$ cat src/rtl/logic_unit_arbiter_if.sv
// Handshake bundle for the two-requester logic unit arbiter.
// master = requesters/consumer side, slave = arbiter side.
interface logic_unit_arbiter_if #(
  parameter int WIDTH = 32
);
  logic             req0_valid;
  logic             req0_ready;
  logic [WIDTH-1:0] req0_a;
  logic [WIDTH-1:0] req0_b;
  logic [1:0]       req0_op;
  logic             req1_valid;
  logic             req1_ready;
  logic [WIDTH-1:0] req1_a;
  logic [WIDTH-1:0] req1_b;
  logic [1:0]       req1_op;
  logic             res_valid;
  logic             res_ready;
  logic [WIDTH-1:0] res_data;
  logic             res_id;
  logic [15:0]      op_count;

  modport master (
    output req0_valid, req0_a, req0_b, req0_op,
    output req1_valid, req1_a, req1_b, req1_op,
    output res_ready,
    input  req0_ready, req1_ready,
    input  res_valid, res_data, res_id, op_count
  );

  modport slave (
    input  req0_valid, req0_a, req0_b, req0_op,
    input  req1_valid, req1_a, req1_b, req1_op,
    input  res_ready,
    output req0_ready, req1_ready,
    output res_valid, res_data, res_id, op_count
  );
endinterface

$ cat src/rtl/logic_unit_arbiter.sv
// Two requesters share one bitwise logic datapath, round-robin arbitrated,
// with a single registered result slot (EMPTY/FULL).
module logic_unit_arbiter #(
  parameter int WIDTH = 32
) (
  input logic                 clk,
  input logic                 rst_n,
  logic_unit_arbiter_if.slave bus
);
  typedef enum logic {
    EMPTY,
    FULL
  } state_e;

  state_e           state_q;
  logic             last_grant_q;
  logic             res_id_q;
  logic [WIDTH-1:0] res_data_q;
  logic [15:0]      op_count_q;

  logic             can_accept;
  logic             winner;
  logic             win_valid;
  logic             accept;
  logic [WIDTH-1:0] op_a;
  logic [WIDTH-1:0] op_b;
  logic [1:0]       op_sel;
  logic [WIDTH-1:0] res_d;

  // Slot frees up when empty or when the consumer drains it this cycle.
  always_comb begin
    can_accept = rst_n &&
      ((state_q == EMPTY) || bus.res_ready);
  end

  always_comb begin
    winner = ~last_grant_q;
    unique case (1'b1)
      (bus.req0_valid && !bus.req1_valid):
        winner = 1'b0;
      (bus.req1_valid && !bus.req0_valid):
        winner = 1'b1;
      default:
        winner = ~last_grant_q;
    endcase
  end

  always_comb begin
    win_valid = winner ? bus.req1_valid
                       : bus.req0_valid;
    accept    = can_accept && win_valid;
    op_a      = winner ? bus.req1_a : bus.req0_a;
    op_b      = winner ? bus.req1_b : bus.req0_b;
    op_sel    = winner ? bus.req1_op : bus.req0_op;
  end

  always_comb begin
    res_d = '0;
    unique case (op_sel)
      2'b00: res_d = op_a & op_b;
      2'b01: res_d = op_a | op_b;
      2'b10: res_d = op_a ^ op_b;
      2'b11: res_d = op_a & ~op_b;
    endcase
  end

  assign bus.req0_ready = can_accept && !winner;
  assign bus.req1_ready = can_accept && winner;
  assign bus.res_valid  = (state_q == FULL);
  assign bus.res_data   = res_data_q;
  assign bus.res_id     = res_id_q;
  assign bus.op_count   = op_count_q;

  always_ff @(posedge clk) begin
    if (!rst_n) begin
      state_q      <= EMPTY;
      last_grant_q <= 1'b1;
      res_id_q     <= 1'b0;
      res_data_q   <= '0;
      op_count_q   <= '0;
    end else begin
      unique case (state_q)
        EMPTY: begin
          if (accept) begin
            state_q <= FULL;
          end
        end
        FULL: begin
          if (!accept && bus.res_ready) begin
            state_q <= EMPTY;
          end
        end
        default: state_q <= EMPTY;
      endcase
      if (accept) begin
        res_data_q   <= res_d;
        res_id_q     <= winner;
        last_grant_q <= winner;
        op_count_q   <= op_count_q + 16'd1;
      end
    end
  end
endmodule

$ cat src/flat_wrapper.sv
// flat-port wrapper written by rule: the top's interface ports become plain ports
module logic_unit_arbiter_flat 
#(
  parameter int WIDTH = 32
)
  (clk, rst_n, bus_req0_valid, bus_req0_a, bus_req0_b, bus_req0_op, bus_req1_valid, bus_req1_a, bus_req1_b, bus_req1_op, bus_res_ready, bus_req0_ready, bus_req1_ready, bus_res_valid, bus_res_data, bus_res_id, bus_op_count);
  logic_unit_arbiter_if #(.WIDTH(WIDTH)) bus_i ();
  input logic clk;
  input logic rst_n;
  input wire logic [$bits(bus_i.req0_valid)-1:0] bus_req0_valid;
  input wire logic [$bits(bus_i.req0_a)-1:0] bus_req0_a;
  input wire logic [$bits(bus_i.req0_b)-1:0] bus_req0_b;
  input wire logic [$bits(bus_i.req0_op)-1:0] bus_req0_op;
  input wire logic [$bits(bus_i.req1_valid)-1:0] bus_req1_valid;
  input wire logic [$bits(bus_i.req1_a)-1:0] bus_req1_a;
  input wire logic [$bits(bus_i.req1_b)-1:0] bus_req1_b;
  input wire logic [$bits(bus_i.req1_op)-1:0] bus_req1_op;
  input wire logic [$bits(bus_i.res_ready)-1:0] bus_res_ready;
  output wire logic [$bits(bus_i.req0_ready)-1:0] bus_req0_ready;
  output wire logic [$bits(bus_i.req1_ready)-1:0] bus_req1_ready;
  output wire logic [$bits(bus_i.res_valid)-1:0] bus_res_valid;
  output wire logic [$bits(bus_i.res_data)-1:0] bus_res_data;
  output wire logic [$bits(bus_i.res_id)-1:0] bus_res_id;
  output wire logic [$bits(bus_i.op_count)-1:0] bus_op_count;
  assign bus_i.req0_valid = bus_req0_valid;
  assign bus_i.req0_a = bus_req0_a;
  assign bus_i.req0_b = bus_req0_b;
  assign bus_i.req0_op = bus_req0_op;
  assign bus_i.req1_valid = bus_req1_valid;
  assign bus_i.req1_a = bus_req1_a;
  assign bus_i.req1_b = bus_req1_b;
  assign bus_i.req1_op = bus_req1_op;
  assign bus_i.res_ready = bus_res_ready;
  assign bus_req0_ready = bus_i.req0_ready;
  assign bus_req1_ready = bus_i.req1_ready;
  assign bus_res_valid = bus_i.res_valid;
  assign bus_res_data = bus_i.res_data;
  assign bus_res_id = bus_i.res_id;
  assign bus_op_count = bus_i.op_count;
  logic_unit_arbiter #(.WIDTH(WIDTH)) u_core (.clk(clk), .rst_n(rst_n), .bus(bus_i));
endmodule
$ cat config.mk
export PLATFORM = ihp-sg13g2
export DESIGN_NAME = logic_unit_arbiter_flat
export DESIGN_NICKNAME = d
export VERILOG_FILES = /design/src/rtl/logic_unit_arbiter_if.sv /design/src/rtl/logic_unit_arbiter.sv /design/src/flat_wrapper.sv
export SDC_FILE = /design/constraint.sdc
export NUM_CORES = 1
export LEC_CHECK = 0
export ABC_CLOCK_PERIOD_IN_PS = 1500
export BUFFER_PORTS_ARGS = -buffer_cell sg13g2_buf_2
export CORE_MARGIN = 30
export CORE_UTILIZATION = 52
export DETAILED_ROUTE_END_ITERATION = 10
export PLACE_DENSITY = 0.89
export SLEW_MARGIN = 15
export SYNTH_ARGS = -nofsm -noshare
export SYNTH_HDL_FRONTEND = slang
export SYNTH_SLANG_ARGS = --single-unit
export TNS_END_PERCENT = 20
$ cat constraint.sdc
create_clock -name clk -period 1.5 [get_ports clk]
set_input_delay 0.075 -clock clk [delete_from_list [all_inputs] [get_ports clk]]
set_output_delay 0.075 -clock clk [all_outputs]
set_load 0.05 [all_outputs]
[Word level (Yosys, flattened, before mapping)]
Cells that the tools add are included.
Word-level totals
  register bits: 51
  bits of input ports: 137
  output and inout bits: 52
  logic and storage cells: 38
Operators by class
  add/subtract/negate cells: 1
  equality and inequality tests: 3
  multiplexer cells: 9
  bitwise gates (word level): 7
  reduce and logical (&&, ||, !) cells: 13
Operators with widths (number)
  $pmux 32 s4: 1
  $and 32x32->32: 2
  $mux 32: 2
  $not 32->32: 1
  $or 32x32->32: 1
  $xor 32x32->32: 1
  $add 16x1->16 const B: 1
  $logic_and 1x1->1: 7
  $eq 2x2->1 const B: 2
  $logic_not 1->1: 4
  $pmux 1 s2: 2
  $mux 1: 3
  $eq 2x1->1 const B: 1
  $logic_not 2->1: 1
  $mux 2: 1
  $not 1->1: 2
  $logic_or 1x1->1: 1

[Depth between registers and ports, before layout]
Gate-level depths: netlist of run 1.
  depth in word-level cells: 9
  gate-level depth with buffers: 10
  gate-level depth less buffers: 6

[Least setup slack after synthesis of run 1]
No wires, ideal clock.
  path kind: register to register
  start point: register u_core.op_count_q[0], in the netlist u_core.bus.op_count[0]
  end point: register u_core.op_count_q[13], in the netlist u_core.bus.op_count[13]
  library setup time: 0.122 ns
  data arrival time: 1.321 ns
  required time: 1.378 ns
  path slack: 0.057 ns
  stages on the path, launching flop included: 7
  path buffers: 0
  clock period less this slack: 1.443 ns
  cells stage by stage: dfrbpq_1 and2_1 nand4_1 nor4_2 nand4_1 xor2_1 nor2_1
On the way
  word-level cells in the longest chain between the ends: 1
Ends and longest elaborated chain
  start: declaration: line logic_unit_arbiter.sv:19  | logic [15:0] op_count_q;
  start signal: assignment: line logic_unit_arbiter.sv:99  | op_count_q <= op_count_q + 16'd1;
  $add 16x1->16: line logic_unit_arbiter.sv:99
Every way passes these cells.
A chain may end at the register's enable or synchronous reset.

[Worst setup path in the final report of run 1]
  start point: register u_core.last_grant_q
  end point: register u_core.res_data_q[9], in the netlist u_core.bus.res_data[9]
On the way
  word-level cells in the longest chain between the ends: 6
  elaborated cells on any way between the ends: 17
  those cells by class: eq/ne (3); mux (6); bitwise (6); reduce/logical (2)
Ends and longest elaborated chain
  start: declaration: line logic_unit_arbiter.sv:16  | logic last_grant_q;
  start signal: assignment: line logic_unit_arbiter.sv:98  | last_grant_q <= winner;
  $not 1->1 *
  $pmux 1 s2 *: line logic_unit_arbiter.sv:38  | unique case (1'b1)
  $mux 32: line logic_unit_arbiter.sv:53  | op_b = winner ? bus.req1_b : bus.req0_b;
  $not 32->32: line logic_unit_arbiter.sv:63  | 2'b11: res_d = op_a & ~op_b;
  $and 32x32->32: line logic_unit_arbiter.sv:63
  $pmux 32 s4: line logic_unit_arbiter.sv:59  | unique case (op_sel)
  end signal: assignment: line logic_unit_arbiter.sv:96  | res_data_q <= res_d;
  end: declaration: line logic_unit_arbiter.sv:18  | logic [WIDTH-1:0] res_data_q;
Mark *: on every way between the ends. The rest lies on a longest branch, timed or not.

==> flow_metrics.env, run 1 <==
export IMPL_metal2_length_um=12400
export IMPL_port_buffers=188
export IMPL_finalInstanceArea_mm2=0.0103
export IMPL_drcViolationCount=0
export IMPL_die_height_um=183
export IMPL_wl_metal3_um=10900
export IMPL_num_vias=5457
export IMPL_path_class="reg2reg"
export IMPL_worstSetupStartpointType="flip-flop"
export IMPL_maxSlewViolCount=0
export IMPL_antenna_found_initial=0
export IMPL_drv_cap=0
export IMPL_ios=189
export IMPL_layout_drive_gt1_share=0.248
export IMPL_finClkSkew_ps=7.39
export IMPL_path_max_fanout=8
export IMPL_ant_nets=0
export IMPL_cts_buffers=9
export IMPL_grt_max_degree=9
export IMPL_syn_area_mm2=0.00793
export IMPL_grt_overflow_total=0
export IMPL_arrival_ps=1460
export IMPL_clock_sinks=51
export IMPL_dieArea_mm2=0.0337
export IMPL_via_per_inst=6.18
export IMPL_hp_class="in2reg"
export IMPL_synthCells=610
export IMPL_clock_root_buffer="buf_4"
export IMPL_area_delta_synth_final_pct=30.4
export IMPL_antenna_cells=0
export IMPL_p_leak_nw=340
export IMPL_dp_final_hpwl_um=21600
export IMPL_ys_ff_latch=51
export IMPL_reg2reg_slack_ps=130
export IMPL_grt_use_total=0.0969
export IMPL_cts_setup_buffers=0
export IMPL_power_density_mw_per_mm2=359
export IMPL_timing_final_crit_share=0.914
export IMPL_top_layer="Metal5"
export IMPL_wl_um=25300
export IMPL_peakVddDrop_mv=10.7
export IMPL_status="complete, no violations"
export IMPL_hold_viol=0
export IMPL_nWellTaps=0
export IMPL_clock_latency_ps=230
export IMPL_place_congestion=0.602
export IMPL_hold_depth=2
export IMPL_grt_pass1_wl_um=37000
export IMPL_most_common_layout_cells="buf_2, nor3_1, o21ai_1"
export IMPL_layout_commonest_cell="buf_2"
export IMPL_layout_nets=1017
export IMPL_dp_cells=869
export IMPL_dieWidth_um=183
export IMPL_dr_wl_metal4_um=1900
export IMPL_ys_seq_area_frac=0.315
export IMPL_clock_path_buffers=2
export IMPL_fmax_mhz=729
export IMPL_rsz0062_at_grt="false"
export IMPL_maxSlewHeadroom=0.873
export IMPL_ctsHoldBuffers=0
export IMPL_whs_endpoint="u_core.last_grant_q"
export IMPL_hp_start="rst_n"
export IMPL_final_cells=883
export IMPL_fin_total_pwr_mw=3.71
export IMPL_h_tree_depth=3
export IMPL_hold_slack_ps=34.8
export IMPL_drv_fanout=0
export IMPL_grt_pass1_vias=5266
export IMPL_cp_end_kind="flip-flop"
export IMPL_routedWlPerCell_um=28.6
export IMPL_worstReg2RegEnd="u_core.bus.res_data[9]"
export IMPL_clk_pin_slew_ps=50
export IMPL_ys_types=27
export IMPL_yosysWarningCount=1
export IMPL_worstPathRequired_ps=1590
export IMPL_placed_area_mm2=0.0102
export IMPL_coreArea_mm2=0.0149
export IMPL_r2r_start="u_core.last_grant_q"
export IMPL_setup_viol=0
export IMPL_rr_worst_depth=8
export IMPL_tightestPinTransition_ps=318
export IMPL_initial_core_util=0.534
export IMPL_cts_tree="built"
export IMPL_rows=32
export IMPL_syn_mean_instance_area_um2=13.0
export IMPL_finalCriticalPeriod_ps=1370
export IMPL_drtIter0Drc=405
export IMPL_drt_first_pass_iters=4
-- Yosys cell counts --
library cell | count | area [um^2]
xor2_1 | 9 | 131
buf_8 | 3 | 70.8
a21oi_1 | 49 | 445
nor4_2 | 1 | 21.8
a21o_1 | 2 | 25.4
inv_1 | 2 | 10.9
a22oi_1 | 1 | 10.8
buf_1 | 36 | 261
nor4_1 | 1 | 10.9
buf_2 | 9 | 81.6
nor3_1 | 93 | 844
o21ai_1 | 83 | 753
nand4_1 | 6 | 65.3
tiehi | 1 | 7.26
nand2_1 | 64 | 464
nor2_1 | 21 | 152
mux2_1 | 35 | 635
or2_1 | 23 | 209
nand2b_1 | 28 | 254
a221oi_1 | 1 | 14.5
xnor2_1 | 4 | 58.1
nor2b_1 | 1 | 9.07
and3_1 | 32 | 406
and2_1 | 6 | 54.4
or2_2 | 1 | 10.9
nand3_1 | 47 | 426
dfrbpq_1 | 51 | 2500
-- routing by layer --
layer	vias to the layer above	GRT usage
Metal3	315	0.146
Metal1	2698	-
Metal5	-	0
Metal2	2436	0.246
Metal4	8	0.00671
-- repair_timing --
action                                  CTS  global route
endpoints found under the hold margin     0             0
resized for setup                         0             2
endpoints found under the setup margin    0            16
-- sequential cells by signal, summed over array words and instances (netlist names) --
| signal | cells |
|---|---|
| u_core.bus.op_count | 16 |
| u_core.bus.res_data | 32 |
| u_core.bus.res_id | 1 |
| u_core.bus.res_valid | 1 |
| u_core.last_grant_q | 1 |
-- critical path: stages (launching register included) --
cell,delay (ps)
dfrbpq_1,220
a21oi_2,130
buf_2,160
nand2b_1,80
o21ai_1,70
buf_2,170
buf_2,170
o21ai_1,100
o21ai_1,130
-- cells by family (layout without fill, tap and decap cells) --
logic type             after synthesis  in the layout  share of synthesized area
flip-flops                          51             51                      0.315
buffers and inverters               50            273                     0.0535
XOR/XNOR                            13             13                     0.0238
multiplexers                        35             35                     0.0801
other                                1             51                   0.000915
AO/OA/AOI/OAI                      136            136                      0.157
AND/OR/NAND/NOR                    324            324                      0.369
-- power breakdown --
| group | switching [mW] | internal (mW) |
|---|---|---|
| clock network | 0.321 | 0.232 |
| registers | 0.0408 | 1.99 |
| logic | 0.702 | 0.430 |
| total | 1.06 | 2.65 |
-- final cells by class --
cell class	instances	area, um^2
Multi-Input combinational cell	508	5010
Fill cell	753	4530
Sequential cell	51	2500
Timing Repair Buffer	257	2300
Tie cell	51	370
Clock buffer	9	131
Clock inverter	5	27.2
Inverter	2	10.9
-- worst max-delay path by stage --
stage,startpoint,to,slack [ps],cells after the start
6_report,u_core.last_grant_q,u_core.bus.res_data[9],130,8
5_1_grt,u_core.last_grant_q,u_core.bus.res_data[12],30,8
4_1_cts,u_core.last_grant_q,u_core.bus.res_data[9],50,8
3_3_place_gp,bus_req0_valid,u_core.bus.res_data[10],130,9
3_5_place_dp,bus_req0_valid,u_core.bus.res_data[9],-4,10
2_1_floorplan,u_core.bus.op_count[0],u_core.bus.op_count[13],60,6
-- metrics by stage --
| step | setup TNS [ps] | utilization | setup WS (ps) |
|---|---|---|---|
| floorplan | 0 | - | 56.5 |
| global placement | 0 | 0.684 | 127 |
| detailed placement | -4.37 | 0.684 | -4.37 |
| CTS | 0 | 0.695 | 45.5 |
| global route | 0 | 0.696 | 25.2 |
| finish | 0 | 0.696 | 129 |
(Power assumes the default switching activity.)
==> run 2, diff against run 1 <==
- PLACE_DENSITY: 0.89 -> 0.83
==> flow_metrics.env, run 2 (synthesized netlist as in run 1, its figures left out) <==
export IMPL_most_common_layout_cells="buf_2, nor3_1, o21ai_1"
export IMPL_h_tree_depth=3
export IMPL_layout_commonest_cell="buf_2"
export IMPL_wl_metal3_um=11100
export IMPL_coreArea_mm2=0.0149
export IMPL_worstPathRequired_ps=1610
export IMPL_clock_sinks=51
export IMPL_clockPowerShare=0.148
export IMPL_initial_core_util=0.534
export IMPL_status="complete, no violations"
export IMPL_hp_class="in2reg"
export IMPL_clock_root_buffer="buf_4"
export IMPL_port_buffers=188
export IMPL_largest_register_ffs=32
export IMPL_path_max_fanout=7
export IMPL_clock_path_buffers=2
export IMPL_wl_um=25300
export IMPL_dieWidth_um=183
export IMPL_dr_wl_metal4_um=1330
export IMPL_fmax_mhz=719
export IMPL_num_vias=5429
export IMPL_ios=189
export IMPL_drcViolationCount=0
export IMPL_finClkSkew_ps=6.37
export IMPL_layout_drive_gt1_share=0.241
export IMPL_cp_startpoint="u_core.last_grant_q"
export IMPL_reg2reg_slack_ps=110
export IMPL_arrival_ps=1500
export IMPL_clock_latency_ps=240
export IMPL_drv_fanout=0
export IMPL_power_density_mw_per_mm2=357
export IMPL_routedWlPerCell_um=28.5
export IMPL_drt_first_pass_iters=4
export IMPL_area_delta_synth_final_pct=30.7
export IMPL_cts_buffers=9
export IMPL_rsz0062_at_grt="false"
export IMPL_timing_final_crit_share=0.927
export IMPL_rows=32
export IMPL_grt_use_total=0.0967
export IMPL_via_per_inst=6.11
export IMPL_antenna_found_initial=0
export IMPL_dp_cells=871
export IMPL_cp_end_kind="flip-flop"
export IMPL_grt_pass1_vias=5197
export IMPL_grt_pass1_wl_um=36700
export IMPL_layout_nets=1022
export IMPL_finalInstanceArea_mm2=0.0104
export IMPL_p_seq_frac=0.548
export IMPL_rr_worst_depth=8
export IMPL_hold_viol=0
export IMPL_drv_cap=0
export IMPL_die_height_um=183
export IMPL_setup_viol=0
export IMPL_ctsHoldBuffers=0
export IMPL_clk_pin_slew_ps=50
export IMPL_r2r_start="u_core.last_grant_q"
export IMPL_p_leak_nw=334
export IMPL_peakVddDrop_mv=6.76
export IMPL_path_class="reg2reg"
export IMPL_metal2_length_um=12800
export IMPL_antenna_cells=0
export IMPL_p_sw_mw=1.05
export IMPL_worstReg2RegEnd="u_core.bus.res_data[24]"
export IMPL_grt_max_degree=9
export IMPL_place_congestion=0.627
export IMPL_grt_overflow_total=0
export IMPL_ant_nets=0
export IMPL_netSwitchingFraction=0.284
export IMPL_crit_end="u_core.bus.res_data[24]"
export IMPL_num_fill_cells=785
export IMPL_comb_power_share=0.304
export IMPL_final_cells=888
export IMPL_maxSlewHeadroom=0.894
export IMPL_worstSetupStartpointType="flip-flop"
export IMPL_finalCriticalPeriod_ps=1390
export IMPL_maxSlewViolCount=0
export IMPL_placed_area_mm2=0.0102
export IMPL_dp_final_hpwl_um=21400
export IMPL_cts_tree="built"
export IMPL_p_int_mw=2.65
export IMPL_drtIter0Drc=388
export IMPL_dieArea_mm2=0.0337
export IMPL_nWellTaps=0
export IMPL_tightestPinTransition_ps=267
==> run 2: cell count changes in the layout (fill, tap and decap cells not counted) <==
cell / before / now
a21oi_2: 1 / 0
buf_4: 11 / 12
buf_1: 50 / 59
a21oi_1: 48 / 49
buf_2: 202 / 197
==> run 2: critical path: stages (launching register included) <==
cell and delay [ps]:
dfrbpq_1 220, a21oi_1 180, buf_2 170, buf_1 160
buf_1 180, nor3_1 70, nor3_1 130, o21ai_1 70
o21ai_1 90
==> run 2: through the flow <==
stage          hold slack, ps  TNS, ps  power (mW)  worst slack (ps)  utilization
3_3_place_gp              270        0        3.12              89.7        0.685
4_1_cts                  26.7        0        3.71              68.9        0.695
6_report                 38.1        0        3.70               110        0.698
2_1_floorplan             202        0        2.72              56.5            -
5_1_grt                  27.1        0        3.86              4.64        0.698
3_5_place_dp              276    -1.82        3.16             -1.82        0.685
==> run 2: power by group through the flow <==
stage                     sequential (mW)  combinational (mW)  clock [mW]
after floorplan                      2.24               0.476           0
after global placement               2.05                1.07           0
after detailed placement             2.06                1.11           0
after CTS                            2.03                1.11       0.569
after global routing                 2.03                1.21       0.621
final                                2.03                1.12       0.549
==> run 2: worst min path at each step <==
stage                                        from                       to  slack, ps  depth (start not counted)
final                                       rst_n      u_core.last_grant_q         40                          2
after global routing                        rst_n      u_core.last_grant_q         30                          2
after CTS                                   rst_n      u_core.last_grant_q         30                          2
after detailed placement  u_core.bus.res_data[21]  u_core.bus.res_data[21]        280                          2
after global placement    u_core.bus.res_data[17]  u_core.bus.res_data[17]        270                          2
after floorplan                             rst_n      u_core.last_grant_q        200                          2
==> run 2: routing by layer <==
| layer | vias up | part of all wire | track usage |
|---|---|---|---|
| Metal5 | - | 0.0024 | 0.000833 |
| Metal4 | 2 | 0.053 | 0.00184 |
| Metal3 | 248 | 0.44 | 0.150 |
| Metal1 | 2702 | - | - |
| Metal2 | 2477 | 0.51 | 0.245 |
==> run 2: final cells by class <==
class / count / area [um^2] / area share
tie: 51 / 370 / 0.0357
timing repair buffer: 262 / 2330 / 0.225
clock buffer: 9 / 131 / 0.0126
multi-input combinational: 508 / 5000 / 0.482
inverter: 2 / 10.9 / 0.00105
sequential: 51 / 2500 / 0.241
clock inverter: 5 / 27.2 / 0.00263
==> run 2: repair_timing <==
item                                    CTS  global route
setup buffers                             0             3
endpoints found under the setup margin    0            20
resized for setup                         0             4
==> run 3, diff against run 2 <==
- CORE_UTILIZATION: 52 -> 47
- PLACE_DENSITY: 0.83 -> 0.76
==> flow_metrics.env, run 3 (synthesized netlist as in run 1, its figures left out) <==
export IMPL_cp_startpoint="u_core.last_grant_q"
export IMPL_status="complete, no violations"
export IMPL_rows=34
export IMPL_setup_viol=0
export IMPL_peakVddDrop_mv=9.87
export IMPL_drtIter0Drc=336
export IMPL_worst_path_buf_inv=3
export IMPL_area_delta_synth_final_pct=30.4
export IMPL_final_cells=884
export IMPL_grt_pass1_vias=5234
export IMPL_h_tree_depth=3
export IMPL_hp_class="in2reg"
export IMPL_finalCriticalPeriod_ps=1330
export IMPL_antenna_found_initial=0
export IMPL_hp_start="rst_n"
export IMPL_drt_first_pass_iters=4
export IMPL_wl_um=25500
export IMPL_maxSlewHeadroom=0.911
export IMPL_grt_overflow_total=0
export IMPL_path_class="reg2reg"
export IMPL_drv_fanout=0
export IMPL_path_delay_family="buffers and inverters"
export IMPL_antenna_cells=0
export IMPL_r2r_start="u_core.last_grant_q"
export IMPL_maxSlewViolCount=0
export IMPL_ios=189
export IMPL_whs_endpoint="u_core.last_grant_q"
export IMPL_arrival_ps=1440
export IMPL_grt_max_degree=9
export IMPL_cp_end_kind="flip-flop"
export IMPL_clk_pin_slew_ps=60
export IMPL_place_congestion=0.609
export IMPL_clock_path_buffers=2
export IMPL_nWellTaps=0
export IMPL_power_density_mw_per_mm2=360
export IMPL_via_per_inst=5.98
export IMPL_tightestPinTransition_ps=223
export IMPL_initial_core_util=0.476
export IMPL_rr_worst_depth=8
export IMPL_routedWlPerCell_um=28.8
export IMPL_critical_path_slowest_cell="dfrbpq_1"
export IMPL_worstReg2RegEnd="u_core.bus.res_data[7]"
export IMPL_finalSetupTns_ps=0
export IMPL_layout_commonest_cell="buf_2"
export IMPL_p_leak_nw=441
export IMPL_grt_use_total=0.0919
export IMPL_drcViolationCount=0
export IMPL_rsz0062_at_grt="false"
export IMPL_clock_root_buffer="buf_4"
export IMPL_num_vias=5287
export IMPL_ctsHoldBuffers=0
export IMPL_hold_depth=2
export IMPL_die_height_um=190
export IMPL_reg2reg_slack_ps=170
export IMPL_clock_latency_ps=240
export IMPL_dieWidth_um=190
export IMPL_timing_final_crit_share=0.884
export IMPL_grt_pass1_wl_um=37200
export IMPL_worstPathRequired_ps=1610
export IMPL_critPathMostFrequentCell="buf_1"
export IMPL_cts_tree="built"
export IMPL_worstSetupStartpointType="flip-flop"
export IMPL_cp_cell_sequence="a21oi_2, buf_1, buf_1, buf_1, nor3_1, nor3_1, o21ai_1, o21ai_1"
export IMPL_fmax_mhz=754
export IMPL_ant_nets=0
export IMPL_dp_final_hpwl_um=21500
export IMPL_hold_slack_ps=28.5
export IMPL_layout_drive_gt1_share=0.255
export IMPL_clock_sinks=51
export IMPL_port_buffers=188
export IMPL_hold_viol=0
export IMPL_most_common_layout_cells="buf_2, nor3_1, o21ai_1"
export IMPL_dieArea_mm2=0.0361
export IMPL_layout_nets=1018
export IMPL_coreArea_mm2=0.0167
export IMPL_drv_cap=0
export IMPL_finClkSkew_ps=9.59
export IMPL_largest_register_ffs=32
export IMPL_dp_cells=868
export IMPL_path_max_fanout=7
export IMPL_slowest_delay_ps=230
export IMPL_cts_buffers=9
## run 3: per-layer routing
layer | vias up | wire (um) | global-route usage
Metal5 | - | 0 | 0
Metal4 | 0 | 1020 | 0.00221
Metal3 | 200 | 11600 | 0.147
Metal2 | 2393 | 12800 | 0.227
Metal1 | 2694 | - | -
## run 3: worst max path at each step
stage | end | cells past startpoint
final | u_core.bus.res_data[7] | 8
after global routing | u_core.bus.res_data[12] | 7
after detailed placement | u_core.bus.res_data[29] | 11
after global placement | u_core.bus.res_data[8] | 11
after CTS | u_core.bus.res_data[19] | 9
after floorplan | u_core.bus.op_count[13] | 6
## run 3: through the flow
step                setup WS, ps   util  cell area (um^2)  total power [mW]
finish                       174  0.621             10300              3.72
global route                30.6  0.621             10300              3.89
CTS                         62.8  0.619             10300              3.74
detailed placement          51.2  0.610             10200              3.17
global placement             115  0.610             10200              3.13
floorplan                   56.5      -              8290              2.72
## run 3: repair_timing
| item | in CTS | in global routing |
|---|---|---|
| endpoints found under the hold margin | 0 | 0 |
| endpoints found under the setup margin | 0 | 22 |
| setup buffers | 0 | 2 |
| gates resized for setup | 0 | 2 |
## run 3: final cells by class
| type | count | area, um^2 |
|---|---|---|
| Fill cell | 953 | 6310 |
| Multi-Input combinational cell | 508 | 5010 |
| Sequential cell | 51 | 2500 |
| Timing Repair Buffer | 258 | 2300 |
| Tie cell | 51 | 370 |
| Clock buffer | 9 | 131 |
| Clock inverter | 5 | 27.2 |
| Inverter | 2 | 10.9 |
## run 3: worst reg2reg max path, delay by kind of cell (launching register included)
kind / cells / stage delay (ps)
AO/OA/AOI/OAI: 3 / 270
buffers and inverters: 3 / 490
AND/OR/NAND/NOR: 2 / 210
flip-flops: 1 / 230
## run 3: power breakdown
group | switching [mW] | internal, mW | total [mW]
clock network | 0.339 | 0.232 | 0.572
registers | 0.0431 | 1.98 | 2.03
logic | 0.692 | 0.427 | 1.12
total | 1.07 | 2.64 | 3.72
